===== config.mk =====
export PLATFORM = ihp-sg13g2
export DESIGN_NAME = uart_rx_cfg
export DESIGN_NICKNAME = d
export VERILOG_FILES = /design/src/rtl/uart_rx_cfg.sv
export SDC_FILE = /design/constraint.sdc
export NUM_CORES = 1
export LEC_CHECK = 0
export BUFFER_PORTS_ARGS = -buffer_cell sg13g2_buf_2
export CAP_MARGIN = 5
export CORE_ASPECT_RATIO = 0.9
export CORE_UTILIZATION = 53
export CTS_CLUSTER_SIZE = 5
export DETAILED_ROUTE_END_ITERATION = 12
export GPL_ROUTABILITY_DRIVEN = 0
export PLACE_DENSITY = 0.83
export REMOVE_ABC_BUFFERS = 1
export SLEW_MARGIN = 20
export SYNTH_ARGS = -nofsm -noshare
export SYNTH_HDL_FRONTEND = slang
export SYNTH_SLANG_ARGS = --single-unit

===== constraint.sdc =====
create_clock -name clk -period 1.3 [get_ports clk]
set_input_delay 0.13 -clock clk [delete_from_list [all_inputs] [get_ports clk]]
set_output_delay 0.13 -clock clk [all_outputs]
set_load 0.005 [all_outputs]

===== src/rtl/uart_rx_cfg.sv =====
// Configurable UART receiver: 16x oversampling with 3-sample majority vote, parity/framing/break
// detection, and a one-entry valid/ready output register with sticky overrun.
module uart_rx_cfg #(
    parameter int CLK_FREQ_HZ = 100_000_000,
    parameter int BAUD_RATE   = 115200,
    parameter int DATA_BITS   = 8,
    parameter int PARITY_MODE = 0,
    parameter int STOP_BITS   = 1
) (
    input  logic                 clk,
    input  logic                 rst,
    input  logic                 rx,
    output logic [DATA_BITS-1:0] m_data,
    output logic                 m_perr,
    output logic                 m_ferr,
    output logic                 m_brk,
    output logic                 m_valid,
    input  logic                 m_ready,
    output logic                 overrun,
    input  logic                 ovr_clr,
    output logic                 busy
);
    localparam int DIV   = (CLK_FREQ_HZ + 8 * BAUD_RATE) / (16 * BAUD_RATE);
    localparam int DIV_W = (DIV > 1) ? $clog2(DIV) : 1;

    localparam logic [2:0] S_IDLE   = 3'd0;
    localparam logic [2:0] S_START  = 3'd1;
    localparam logic [2:0] S_DATA   = 3'd2;
    localparam logic [2:0] S_PARITY = 3'd3;
    localparam logic [2:0] S_STOP   = 3'd4;
    localparam logic [2:0] S_WAIT   = 3'd5;

    generate
        if (DIV < 2) begin : g_badDiv
            $error("uart_rx_cfg: round(CLK_FREQ_HZ/(16*BAUD_RATE)) must be at least 2");
        end
        if (DATA_BITS < 5 || DATA_BITS > 9) begin : g_badData
            $error("uart_rx_cfg: DATA_BITS must be 5..9");
        end
        if (PARITY_MODE < 0 || PARITY_MODE > 2) begin : g_badParity
            $error("uart_rx_cfg: PARITY_MODE must be 0, 1 or 2");
        end
        if (STOP_BITS < 1 || STOP_BITS > 2) begin : g_badStop
            $error("uart_rx_cfg: STOP_BITS must be 1 or 2");
        end
    endgenerate

    logic                 r_rxMeta;
    logic                 r_rxSync;
    logic                 w_rxS;
    logic [2:0]           r_state;
    logic [DIV_W-1:0]     r_divCnt;
    logic [3:0]           r_subCnt;
    logic [3:0]           r_bitCnt;
    logic                 r_stopCnt;
    logic                 r_samp7;
    logic                 r_samp8;
    logic [DATA_BITS-1:0] r_shift;
    logic                 r_perr;
    logic                 r_ferr;
    logic                 r_allZero;

    logic w_tick;
    logic w_decide;
    logic w_bitEnd;
    logic w_bit;
    logic w_parExp;
    logic w_lastStop;
    logic w_done;
    logic w_ferrFinal;
    logic w_brkFinal;
    logic w_load;
    logic w_drop;

    // Synchroniser resets to idle-high so reset release never looks like a start bit.
    always_ff @(posedge clk or posedge rst) begin
        if (rst) begin
            r_rxMeta <= 1'b1;
            r_rxSync <= 1'b1;
        end else begin
            r_rxMeta <= rx;
            r_rxSync <= r_rxMeta;
        end
    end

    assign w_rxS = r_rxSync;

    always_ff @(posedge clk or posedge rst) begin
        if (rst) begin
            r_divCnt <= '0;
            r_subCnt <= '0;
        end else if (r_state == S_IDLE || r_state == S_WAIT) begin
            r_divCnt <= '0;
            r_subCnt <= '0;
        end else if (w_tick) begin
            r_divCnt <= '0;
            r_subCnt <= r_subCnt + 4'd1;
        end else begin
            r_divCnt <= r_divCnt + DIV_W'(1);
        end
    end

    assign w_tick     = (r_divCnt == DIV_W'(DIV - 1));
    assign w_decide   = w_tick && (r_subCnt == 4'd9);
    assign w_bitEnd   = w_tick && (r_subCnt == 4'd15);
    assign w_bit      = (r_samp7 & r_samp8) | (r_samp7 & w_rxS) | (r_samp8 & w_rxS);
    assign w_parExp   = (PARITY_MODE == 2) ? ~(^r_shift) : (^r_shift);
    assign w_lastStop = (r_stopCnt == 1'(STOP_BITS - 1));

    always_ff @(posedge clk or posedge rst) begin
        if (rst) begin
            r_samp7 <= 1'b1;
            r_samp8 <= 1'b1;
        end else begin
            if (w_tick && r_subCnt == 4'd7) r_samp7 <= w_rxS;
            if (w_tick && r_subCnt == 4'd8) r_samp8 <= w_rxS;
        end
    end

    // The frame finishes on the last stop-bit decision, half a bit early, so a short stop still resyncs.
    assign w_done      = (r_state == S_STOP) && w_decide && w_lastStop;
    assign w_ferrFinal = r_ferr | ~w_bit;
    assign w_brkFinal  = r_allZero & ~w_bit;

    always_ff @(posedge clk or posedge rst) begin
        if (rst) begin
            r_state   <= S_IDLE;
            r_bitCnt  <= '0;
            r_stopCnt <= 1'b0;
            r_shift   <= '0;
            r_perr    <= 1'b0;
            r_ferr    <= 1'b0;
            r_allZero <= 1'b1;
        end else begin
            case (r_state)
                S_IDLE: begin
                    if (!w_rxS) begin
                        r_state   <= S_START;
                        r_bitCnt  <= '0;
                        r_stopCnt <= 1'b0;
                        r_perr    <= 1'b0;
                        r_ferr    <= 1'b0;
                        r_allZero <= 1'b1;
                    end
                end
                S_START: begin
                    if (w_decide && w_bit) begin
                        r_state <= S_IDLE;
                    end else if (w_bitEnd) begin
                        r_state <= S_DATA;
                    end
                end
                S_DATA: begin
                    if (w_decide) begin
                        r_shift   <= {w_bit, r_shift[DATA_BITS-1:1]};
                        r_bitCnt  <= r_bitCnt + 4'd1;
                        r_allZero <= r_allZero & ~w_bit;
                    end
                    if (w_bitEnd && r_bitCnt == 4'(DATA_BITS)) begin
                        r_bitCnt <= '0;
                        r_state  <= (PARITY_MODE != 0) ? S_PARITY : S_STOP;
                    end
                end
                S_PARITY: begin
                    if (w_decide) begin
                        r_perr    <= (w_bit != w_parExp);
                        r_allZero <= r_allZero & ~w_bit;
                    end
                    if (w_bitEnd) begin
                        r_state <= S_STOP;
                    end
                end
                S_STOP: begin
                    if (w_decide) begin
                        r_ferr    <= w_ferrFinal;
                        r_allZero <= w_brkFinal;
                        if (w_lastStop) begin
                            r_state <= w_ferrFinal ? S_WAIT : S_IDLE;
                        end else begin
                            r_stopCnt <= r_stopCnt + 1'b1;
                        end
                    end
                end
                S_WAIT: begin
                    if (w_rxS) begin
                        r_state <= S_IDLE;
                    end
                end
                default: r_state <= S_IDLE;
            endcase
        end
    end

    assign w_load = w_done && (!m_valid || m_ready);
    assign w_drop = w_done && m_valid && !m_ready;

    // A full register with no taker keeps its word; the new frame is lost and flagged instead.
    always_ff @(posedge clk or posedge rst) begin
        if (rst) begin
            m_data  <= '0;
            m_perr  <= 1'b0;
            m_ferr  <= 1'b0;
            m_brk   <= 1'b0;
            m_valid <= 1'b0;
            overrun <= 1'b0;
        end else begin
            if (w_load) begin
                m_data  <= r_shift;
                m_perr  <= r_perr;
                m_ferr  <= w_ferrFinal;
                m_brk   <= w_brkFinal;
                m_valid <= 1'b1;
            end else if (m_valid && m_ready) begin
                m_valid <= 1'b0;
            end
            if (w_drop) begin
                overrun <= 1'b1;
            end else if (ovr_clr) begin
                overrun <= 1'b0;
            end
        end
    end

    assign busy = (r_state != S_IDLE);

endmodule


==> impl_metrics.yaml, run 1 <==
sta:
  finalHoldViolCount: 0
  worst_slew_pin_slew_ns: 0.3056
  min_period_ns: 1.297
  maxClockFrequency_mhz: 771.1
  worst_slew_margin_rel_pct: 87.81
  max_fanout_violation_count: 0
  unrepaired_setup_endpoints_after_global_routing: "true"
  clock_skew_ns: 0.005473
  timing.final.setup_violations: 0
  final_max_slew_viol_count: 0
  min_period_over_period_pct: 99.76
  setup_slack_ns: 0.003084
clock_network:
  htree_num_levels: 3
  cts_tree: "done"
  clock_root_buffer: "buf_4"
  clk_transition_reported_paths_ns: 0.05
  insertion_delay_of_the_later_clocked_pin_in_the_worst_skew_pair_ns: 0.23
  cts_buffers: 9
  ctsLongestPathBuffers: 2
  cts.sink_count: 45
hold_path:
  worstHoldPathType: "primary input to register"
  hold_start: "ovr_clr"
  timing.hold.worst_endpoint: "overrun"
  hold_path_depth: 3
power:
  share_seq_of_total_power_pct: 69.8
  p_clk_share_pct: 18.6
  power.static_leakage_uw: 0.1895
  vdd_drop_max_v: 0.006619
  switch_share_pct: 17.40
  combinationalPowerShare_pct: 11.6
  p_switching_uw: 514.1
  power.density_cell_area_mw_per_mm2: 644.9
  p_int_uw: 2440
worst_setup_path:
  rr_worst_depth: 7
  ff2ff_setup_slack_ns: 0.003
  worst_ep_arrival_time_ns: 1.38
  reg2reg_to: "r_state[2]"
  critical_path.reg2reg.startpoint: "r_subCnt[1]"
  worst_ep_required_time_ns: 1.39
  crit_fanout: 4
  criticalPathCategory: "register to register"
  timing.critical_path.to_type: "register"
  worst_setup_path_start_kind: "register"
routing:
  route.layer.metal2.wl_mm: 3.244
  drt.antenna.violating_nets: 0
  routed_wire_length_per_instance_um: 23.12
  metal4_length_um: 151
  route.detailed.drc: 0
  finalWirelength_mm: 6.219
  vias_per_cell: 6.086
  route.vias.total: 1637
  dr.pass1.iters: 4
  route.metal3.wl_mm: 2.807
  drt-initial-drc-count: 68
synthesis:
  synth_xor_xnor_area_share_pct: 5.882
  average_footprint_of_a_synthesized_cell_um2: 19.35
  netlist_area_mm2: 0.003948
  ys_types: 32
  netlist.area_leader.share_pct: 55.84
  synth_top_cell_by_area: "dfrbpq_1"
  post_synth_and_or_nand_nor_area_fraction_pct: 19.30
  synth_compound_gate_area_share_pct: 6.295
  largest_family_of_logic_cells_by_synthesized_area: "simple AND/OR/NAND/NOR gates"
  yosys-top-cells-area: "dfrbpq_1 (56%), mux2_1 (9.7%), nor2_1 (3.5%)"
  syn-instance-count: 204
  synth.mux.area_fraction_pct: 10.16
  dominantRegCellSynth: "dfrbpq_1"
  yosysSeqAreaShare_pct: 55.84
  flip_flop_and_latch_count_after_synthesis: 45
  yosys_warnings: 1
die:
  die_height_um: 116.9
  floorplan.rows: 21
  die_w_um: 126.0
  num_io_pins: 19
  total_die_area_mm2: 0.01472
  taps: 0
  initial_core_util_pct: 54.82
  core_area_mm2: 0.007201
global_route:
  first_global_vias: 1721
  grt_overflow_total: 0
  pin_count_of_the_biggest_net_entering_global_routing: 9
  antenna_found_initial: 0
  grt_first_pass_wirelength_mm: 10.21
  grt_util_all_layers_pct: 6.150
place:
  port_buffers: 18
  detailed_place_hpwl_mm: 4.614
  place_area_mm2: 0.004304
  pre_cts_slack_ns: -0.05041
finish:
  post_route_cells_drive_above_1_share_pct: 17.10
  layout_commonest_cell: "dfrbpq_1"
  antenna_cells: 0
  postLayoutCellArea_mm2: 0.004581
  final_nets: 273
  area_growth_pct: 16.04
  fillerInstances: 360
  most_used_cells_in_the_layout_excluding_fill_and_tap_cells: "dfrbpq_1 (42), buf_1 (32), buf_2 (22), mux2_1 (21), nor2_1 (19)"
outcome:
  run_status: "complete, no violations"
job:
  cap_viol_max_count: 0
==> worst max path at each step <==
stage,start,endpoint,cells after the start
6_report,r_subCnt[1],r_state[2],7
5_1_grt,r_subCnt[3],r_state[0],7
4_1_cts,r_subCnt[3],r_state[2],7
3_5_place_dp,r_subCnt[1],r_state[2],7
3_3_place_gp,r_subCnt[1],r_state[2],7
2_1_floorplan,r_divCnt[0],m_perr,6
==> area by class of cell <==
cell class / instances / area, um^2 / share of cell area [%]
Sequential cell: 45 / 2210 / 48.24
Multi-Input combinational cell: 147 / 1649 / 36.00
Timing Repair Buffer: 59 / 542.5 / 11.84
Clock buffer: 9 / 130.6 / 2.851
Inverter: 6 / 32.66 / 0.7129
Clock inverter: 3 / 16.33 / 0.3564
==> critical path, cell delays in order, from the launching register on <==
cell and delay, ns:
dfrbpq_2 0.20, buf_8 0.07, and4_1 0.17, nand4_1 0.18, o21ai_1 0.19, o21ai_1 0.15, nor3_1 0.12, a221oi_1 0.07
==> Yosys cell counts, drive strengths merged, types with 5 or more instances <==
| cell | instances |
|---|---|
| dfrbpq | 45 |
| xor2 | 7 |
| inv | 6 |
| nand2b | 12 |
| nor2b | 7 |
| buf | 6 |
| a21oi | 5 |
| nand3 | 7 |
| xnor2 | 9 |
| nand2 | 14 |
| nor3 | 6 |
| o21ai | 14 |
| nor2 | 20 |
| mux2 | 22 |
==> power by group through the flow <==
stage	sequential [uW]	clock [uW]	combinational (uW)
CTS	2050	563	333
finish	2060	550	343
floorplan	2110	0	182
global route	2060	618	384
global placement	2080	0	314
detailed placement	2080	0	331
==> per-layer routing <==
metal	track usage (%)	share of wire, %	vias up
Metal3	10.00	45	28
Metal4	0	2.4	2
Metal1	-	-	866
Metal2	15.17	52	741
Metal5	0	0.24	-
==> repair_timing <==
item	CTS	global route
resized for setup	2	9
hold endpoints to repair	0	1
hold buffers	0	1
setup endpoints to repair	5	21
pin swaps	4	10
setup buffers	1	8
==> cell families after synthesis <==
logic type,after synthesis
xor gates and xnor gates,16
AOI/OAI and AO/OA,25
DFF,45
muxes,22
buffers and inverters,12
and+or+nand+nor,84
==> metrics by stage <==
| stage | hold slack [ns] | utilization, % | cells | power (uW) | setup TNS [ns] |
|---|---|---|---|---|---|
| after CTS | 0.005413 | 61.96 | 260 | 2950 | 0 |
| after detailed placement | 0.1929 | 59.76 | 247 | 2409 | -0.1462 |
| after global routing | 0.08219 | 63.62 | 269 | 3066 | -0.4056 |
| final | 0.09501 | 63.62 | 269 | 2955 | 0 |
| after floorplan | 0.1808 | - | 198 | 2294 | -2.340 |
| after global placement | 0.1844 | 59.76 | 247 | 2390 | 0 |
==> sequential cells by signal, summed over array words and instances, names as in the netlist, 3 cells and up <==
register and cells:
m_data 8, r_bitCnt 4, r_divCnt 6, r_shift 8, r_state 3, r_subCnt 4
Power figures use the tool's default switching activity.
==> inputs of run 2 (changes only) <==
--- a/config.mk
+++ b/config.mk
@@ -7,8 +7,10 @@
 export LEC_CHECK = 0
 export BUFFER_PORTS_ARGS = -buffer_cell sg13g2_buf_2
 export CAP_MARGIN = 5
+export CELL_PAD_IN_SITES_DETAIL_PLACEMENT = 1
+export CELL_PAD_IN_SITES_GLOBAL_PLACEMENT = 1
 export CORE_ASPECT_RATIO = 0.9
-export CORE_UTILIZATION = 53
+export CORE_UTILIZATION = 44
 export CTS_CLUSTER_SIZE = 5
 export DETAILED_ROUTE_END_ITERATION = 12
 export GPL_ROUTABILITY_DRIVEN = 0
==> constraint.sdc (replaced) <==
create_clock -name clk -period 1.3 [get_ports clk]
set_input_delay 0.13 -clock clk [delete_from_list [all_inputs] [get_ports clk]]
set_output_delay 0.13 -clock clk [all_outputs]
set_load 0.02 [all_outputs]
==> impl_metrics.yaml, run 2 (synthesis results as in run 1) <==
die:
  initial_core_util_pct: 45.70
  die_height_um: 124.9
  die_w_um: 134.9
  num_io_pins: 19
  total_die_area_mm2: 0.01684
  floorplan.rows: 23
  taps: 0
  core_area_mm2: 0.008638
worst_setup_path:
  worst_ep_arrival_time_ns: 1.38
  worst_ep_required_time_ns: 1.41
  crit_fanout: 4
  worst_setup_path_start_kind: "register"
  timing.critical_path.to_type: "register"
  criticalPathCategory: "register to register"
global_route:
  grt_util_all_layers_pct: 5.845
  grt_first_pass_wirelength_mm: 11.02
  antenna_found_initial: 0
  grt_overflow_total: 0
  pin_count_of_the_biggest_net_entering_global_routing: 9
  first_global_vias: 1780
power:
  power.density_cell_area_mw_per_mm2: 644.9
  total_power_uw: 2950
  vdd_drop_max_v: 0.004679
  power.static_leakage_uw: 0.2478
routing:
  route.vias.total: 1637
  route.metal3.wl_mm: 2.919
  dr.pass1.iters: 4
  route.detailed.drc: 0
  vias_per_cell: 6.041
  finalWirelength_mm: 6.817
  drt-initial-drc-count: 92
  metal4_length_um: 130
  routed_wire_length_per_instance_um: 25.15
  drt.antenna.violating_nets: 0
  route.layer.metal2.wl_mm: 3.767
sta:
  maxClockFrequency_mhz: 790.4
  min_period_over_period_pct: 97.32
  worst_slew_pin_slew_ns: 0.2579
  final_max_slew_viol_count: 0
  clock_skew_ns: 0.005530
  timing.final.setup_violations: 0
  worst_slew_margin_rel_pct: 89.71
  max_fanout_violation_count: 0
  finalHoldViolCount: 0
  min_period_ns: 1.265
  fin_tns_setup_ns: 0
clock_network:
  cts.sink_count: 45
  insertion_delay_of_the_later_clocked_pin_in_the_worst_skew_pair_ns: 0.23
  cts_buffers: 9
  clock_root_buffer: "buf_4"
  clk_transition_reported_paths_ns: 0.04
  ctsLongestPathBuffers: 2
  htree_num_levels: 3
  cts_tree: "done"
finish:
  final_nets: 275
  most_used_cells_in_the_layout_excluding_fill_and_tap_cells: "dfrbpq_1 (42), buf_1 (34), buf_2 (22), mux2_1 (21), nor2_1 (19)"
  reg.largest.list: "m_data: 8 flops, r_shift: 8 flops, r_divCnt: 6 flops"
  antenna_cells: 0
  layout_commonest_cell: "dfrbpq_1"
  post_route_cells_drive_above_1_share_pct: 16.97
  area_growth_pct: 15.85
hold_path:
  worstHoldPathType: "primary input to register"
place:
  port_buffers: 18
  detailed_place_hpwl_mm: 5.140
outcome:
  run_status: "complete, no violations"
job:
  cap_viol_max_count: 0
## run 2: path summary, 6_finish.rpt
path | startpoint | to | slack (ns) | depth (start not counted)
setup / recovery | r_subCnt[1] | m_perr | 0.03 | 7
setup reg to reg | r_subCnt[1] | m_perr | 0.03 | 7
hold reg to reg | r_rxMeta | r_rxSync | 0.21 | 0
max in group asynchronous | rst | r_state[1] | 0.73 | 4
hold / removal | ovr_clr | overrun | 0.09 | 3
min in group asynchronous | rst | m_data[5] | 0.24 | 2
## run 2: layout make-up
| cell class | instances | area (um^2) |
|---|---|---|
| fill | 582 | 4064 |
| sequential | 45 | 2210 |
| multi-input combinational | 147 | 1655 |
| timing repair buffer | 61 | 529.8 |
| clock buffer | 9 | 130.6 |
| inverter | 6 | 32.66 |
| clock inverter | 3 | 16.33 |
## run 2: per-stage QoR
stage	utilization [%]	hold slack, ns	cells	area, um^2	setup slack (ns)
4_1_cts	52.24	0.07508	266	4512	0.004372
3_3_place_gp	50.18	0.1865	252	4335	0.07430
2_1_floorplan	-	0.1808	198	3881	-0.2329
6_report	52.95	0.08544	271	4574	0.03479
3_5_place_dp	50.18	0.1919	252	4335	0.01026
5_1_grt	52.95	0.06982	271	4574	-0.06392
## run 2: worst max-delay path: stages (launching register included)
cell      delay, ns
dfrbpq_1       0.20
nand2b_1       0.12
or2_2          0.17
nor2_2         0.08
nand3_1        0.15
nor2b_2        0.14
buf_1          0.12
mux2_2         0.18
## run 2: power by group
group | internal (uW) | switching, uW
combinational | 153 | 181
clock | 261 | 290
sequential | 2020 | 41.4
total | 2440 | 512
## run 2: repair_timing
item	in CTS	in global routing
setup buffers	1	5
endpoints found under the hold margin	1	0
gates resized for setup	0	7
setup endpoints to repair	1	21
hold buffers	1	0
pin swaps	1	11
## run 2: per-layer routing
metal	part of all wire [%]	vias up	GRT usage, %
Metal1	-	874	-
Metal2	55	735	14.39
Metal3	43	28	9.484
Metal4	1.9	0	0
Metal5	0	-	0
==> inputs of run 3 (changes only) <==
--- a/config.mk
+++ b/config.mk
@@ -15,6 +15,7 @@
 export DETAILED_ROUTE_END_ITERATION = 12
 export GPL_ROUTABILITY_DRIVEN = 0
 export PLACE_DENSITY = 0.83
+export RECOVER_POWER = 100
 export REMOVE_ABC_BUFFERS = 1
 export SLEW_MARGIN = 20
 export SYNTH_ARGS = -nofsm -noshare
==> impl_metrics.yaml, run 3 (synthesis results as in run 1) <==
place:
  port_buffers: 18
  placed_cells_incl_taps: 252
  detailed_place_hpwl_mm: 5.140
clock_network:
  cts.sink_count: 45
  ctsLongestPathBuffers: 2
  insertion_delay_of_the_later_clocked_pin_in_the_worst_skew_pair_ns: 0.23
  clock_root_buffer: "buf_4"
  htree_num_levels: 3
  clk_transition_reported_paths_ns: 0.04
  cts_buffers: 9
  cts_tree: "done"
finish:
  reg.largest.list: "m_data: 8 flops, r_shift: 8 flops, r_divCnt: 6 flops"
  fillerInstances: 589
  antenna_cells: 0
  footprint_of_the_multi_input_gates_mm2: 0.001655
  most_used_cells_in_the_layout_excluding_fill_and_tap_cells: "buf_1 (50), dfrbpq_1 (42), mux2_1 (21), nor2_1 (19), o21ai_1 (14)"
  layout_commonest_cell: "buf_1"
  post_route_cells_drive_above_1_share_pct: 11.07
  final_nets: 275
  area_growth_pct: 14.98
  register_area_mm2: 0.002210
  finalCoreUtilization_pct: 52.55
  final_cell_count_no_fill: 271
die:
  floorplan.rows: 23
  die_w_um: 134.9
  total_die_area_mm2: 0.01684
  initial_core_util_pct: 45.70
  taps: 0
  core_area_mm2: 0.008638
  die_height_um: 124.9
  num_io_pins: 19
worst_setup_path:
  worst_ep_required_time_ns: 1.41
  worst_path_largest_cell_delay_ns: 0.20
  criticalPathCategory: "register to register"
  rr_worst_depth: 7
  critical_path.reg2reg.startpoint: "r_subCnt[1]"
  ff2ff_setup_slack_ns: 0.04
  critical_path_buffers_and_inverters: 1
  crit_fanout: 4
  slowest_cell_on_the_critical_path: "dfrbpq_1"
  timing.critical_path.cells: "nand2b_1, or2_2, nor2_2, nand3_1, nor2b_2, buf_1, mux2_2"
  worst_ep_arrival_time_ns: 1.37
  cp-startpoint: "r_subCnt[1]"
  worst_setup_path_start_kind: "register"
  timing.critical_path.to_type: "register"
  critical_path.top_delay_family: "simple AND/OR/NAND/NOR gates"
  reg2reg_to: "m_perr"
global_route:
  grt_first_pass_wirelength_mm: 11.02
  first_global_vias: 1780
  grt_util_all_layers_pct: 5.845
  antenna_found_initial: 0
  pin_count_of_the_biggest_net_entering_global_routing: 9
  grt_overflow_total: 0
power:
  power.density_cell_area_mw_per_mm2: 648.9
  vdd_drop_max_v: 0.004681
  power.static_leakage_uw: 0.2479
sta:
  worst_slew_margin_rel_pct: 89.78
  finalHoldViolCount: 0
  timing.hold.ws_ns: 0.08611
  worst_slew_pin_slew_ns: 0.2561
  clock_skew_ns: 0.004743
  min_period_ns: 1.259
  min_period_over_period_pct: 96.88
  fin_tns_setup_ns: 0
  maxClockFrequency_mhz: 794.0
  timing.final.setup_violations: 0
  final_max_slew_viol_count: 0
  max_fanout_violation_count: 0
routing:
  finalWirelength_mm: 6.781
  drt-initial-drc-count: 77
  route.detailed.drc: 0
  routed_wire_length_per_instance_um: 25.02
  dr.pass1.iters: 4
  vias_per_cell: 6.022
  route.vias.total: 1632
  drt.antenna.violating_nets: 0
hold_path:
  hold_start: "ovr_clr"
  worstHoldPathType: "primary input to register"
  timing.hold.worst_endpoint: "overrun"
  hold_path_depth: 3
outcome:
  run_status: "complete, no violations"
job:
  cap_viol_max_count: 0
## run 3: per-layer routing
metal,track usage (%),share of wire (%),wire length (um),up-vias
Metal5,0,0,0,-
Metal4,0,1.5,105,0
Metal3,9.484,43,2894,23
Metal2,14.39,56,3781,731
Metal1,-,-,-,878
## run 3: area by class of cell
class	count	share of cell area, %
flip-flops and latches	45	48.68
multi-input cells	147	36.45
repair buffers	61	10.91
clock buffers	9	2.878
inverters	6	0.7194
clock inverters	3	0.3597
## run 3: worst min-delay path, cell delays in order
cell      delay, ns
buf_2          0.05
nand2b_1       0.06
o21ai_1        0.04
## run 3: what timing repair did
item,in CTS,in global routing
setup endpoints to repair,1,21
hold endpoints to repair,1,0
setup buffers,1,5
pin swaps,1,11
hold buffers,1,0
gates resized for setup,0,7
## run 3: how the worst max path moves through the flow
| stage | cells past startpoint | to |
|---|---|---|
| 3_5_place_dp | 7 | r_state[2] |
| 3_3_place_gp | 7 | r_bitCnt[3] |
| 5_1_grt | 7 | m_perr |
| 6_report | 7 | m_perr |
| 4_1_cts | 7 | m_data[6] |
| 2_1_floorplan | 6 | m_perr |
## run 3: stage by stage
stage	total power, uW	cell area [um^2]	setup WS [ns]
finish	2946	4540	0.04055
global route	3066	4540	-0.06391
CTS	2966	4512	0.004372
detailed placement	2412	4335	0.01026
global placement	2392	4335	0.07430
floorplan	2294	3881	-0.2329
## run 3: power breakdown
| part | internal [uW] | switching [uW] |
|---|---|---|
| combinational | 151 | 180 |
| clock | 261 | 288 |
| sequential | 2020 | 41.3 |
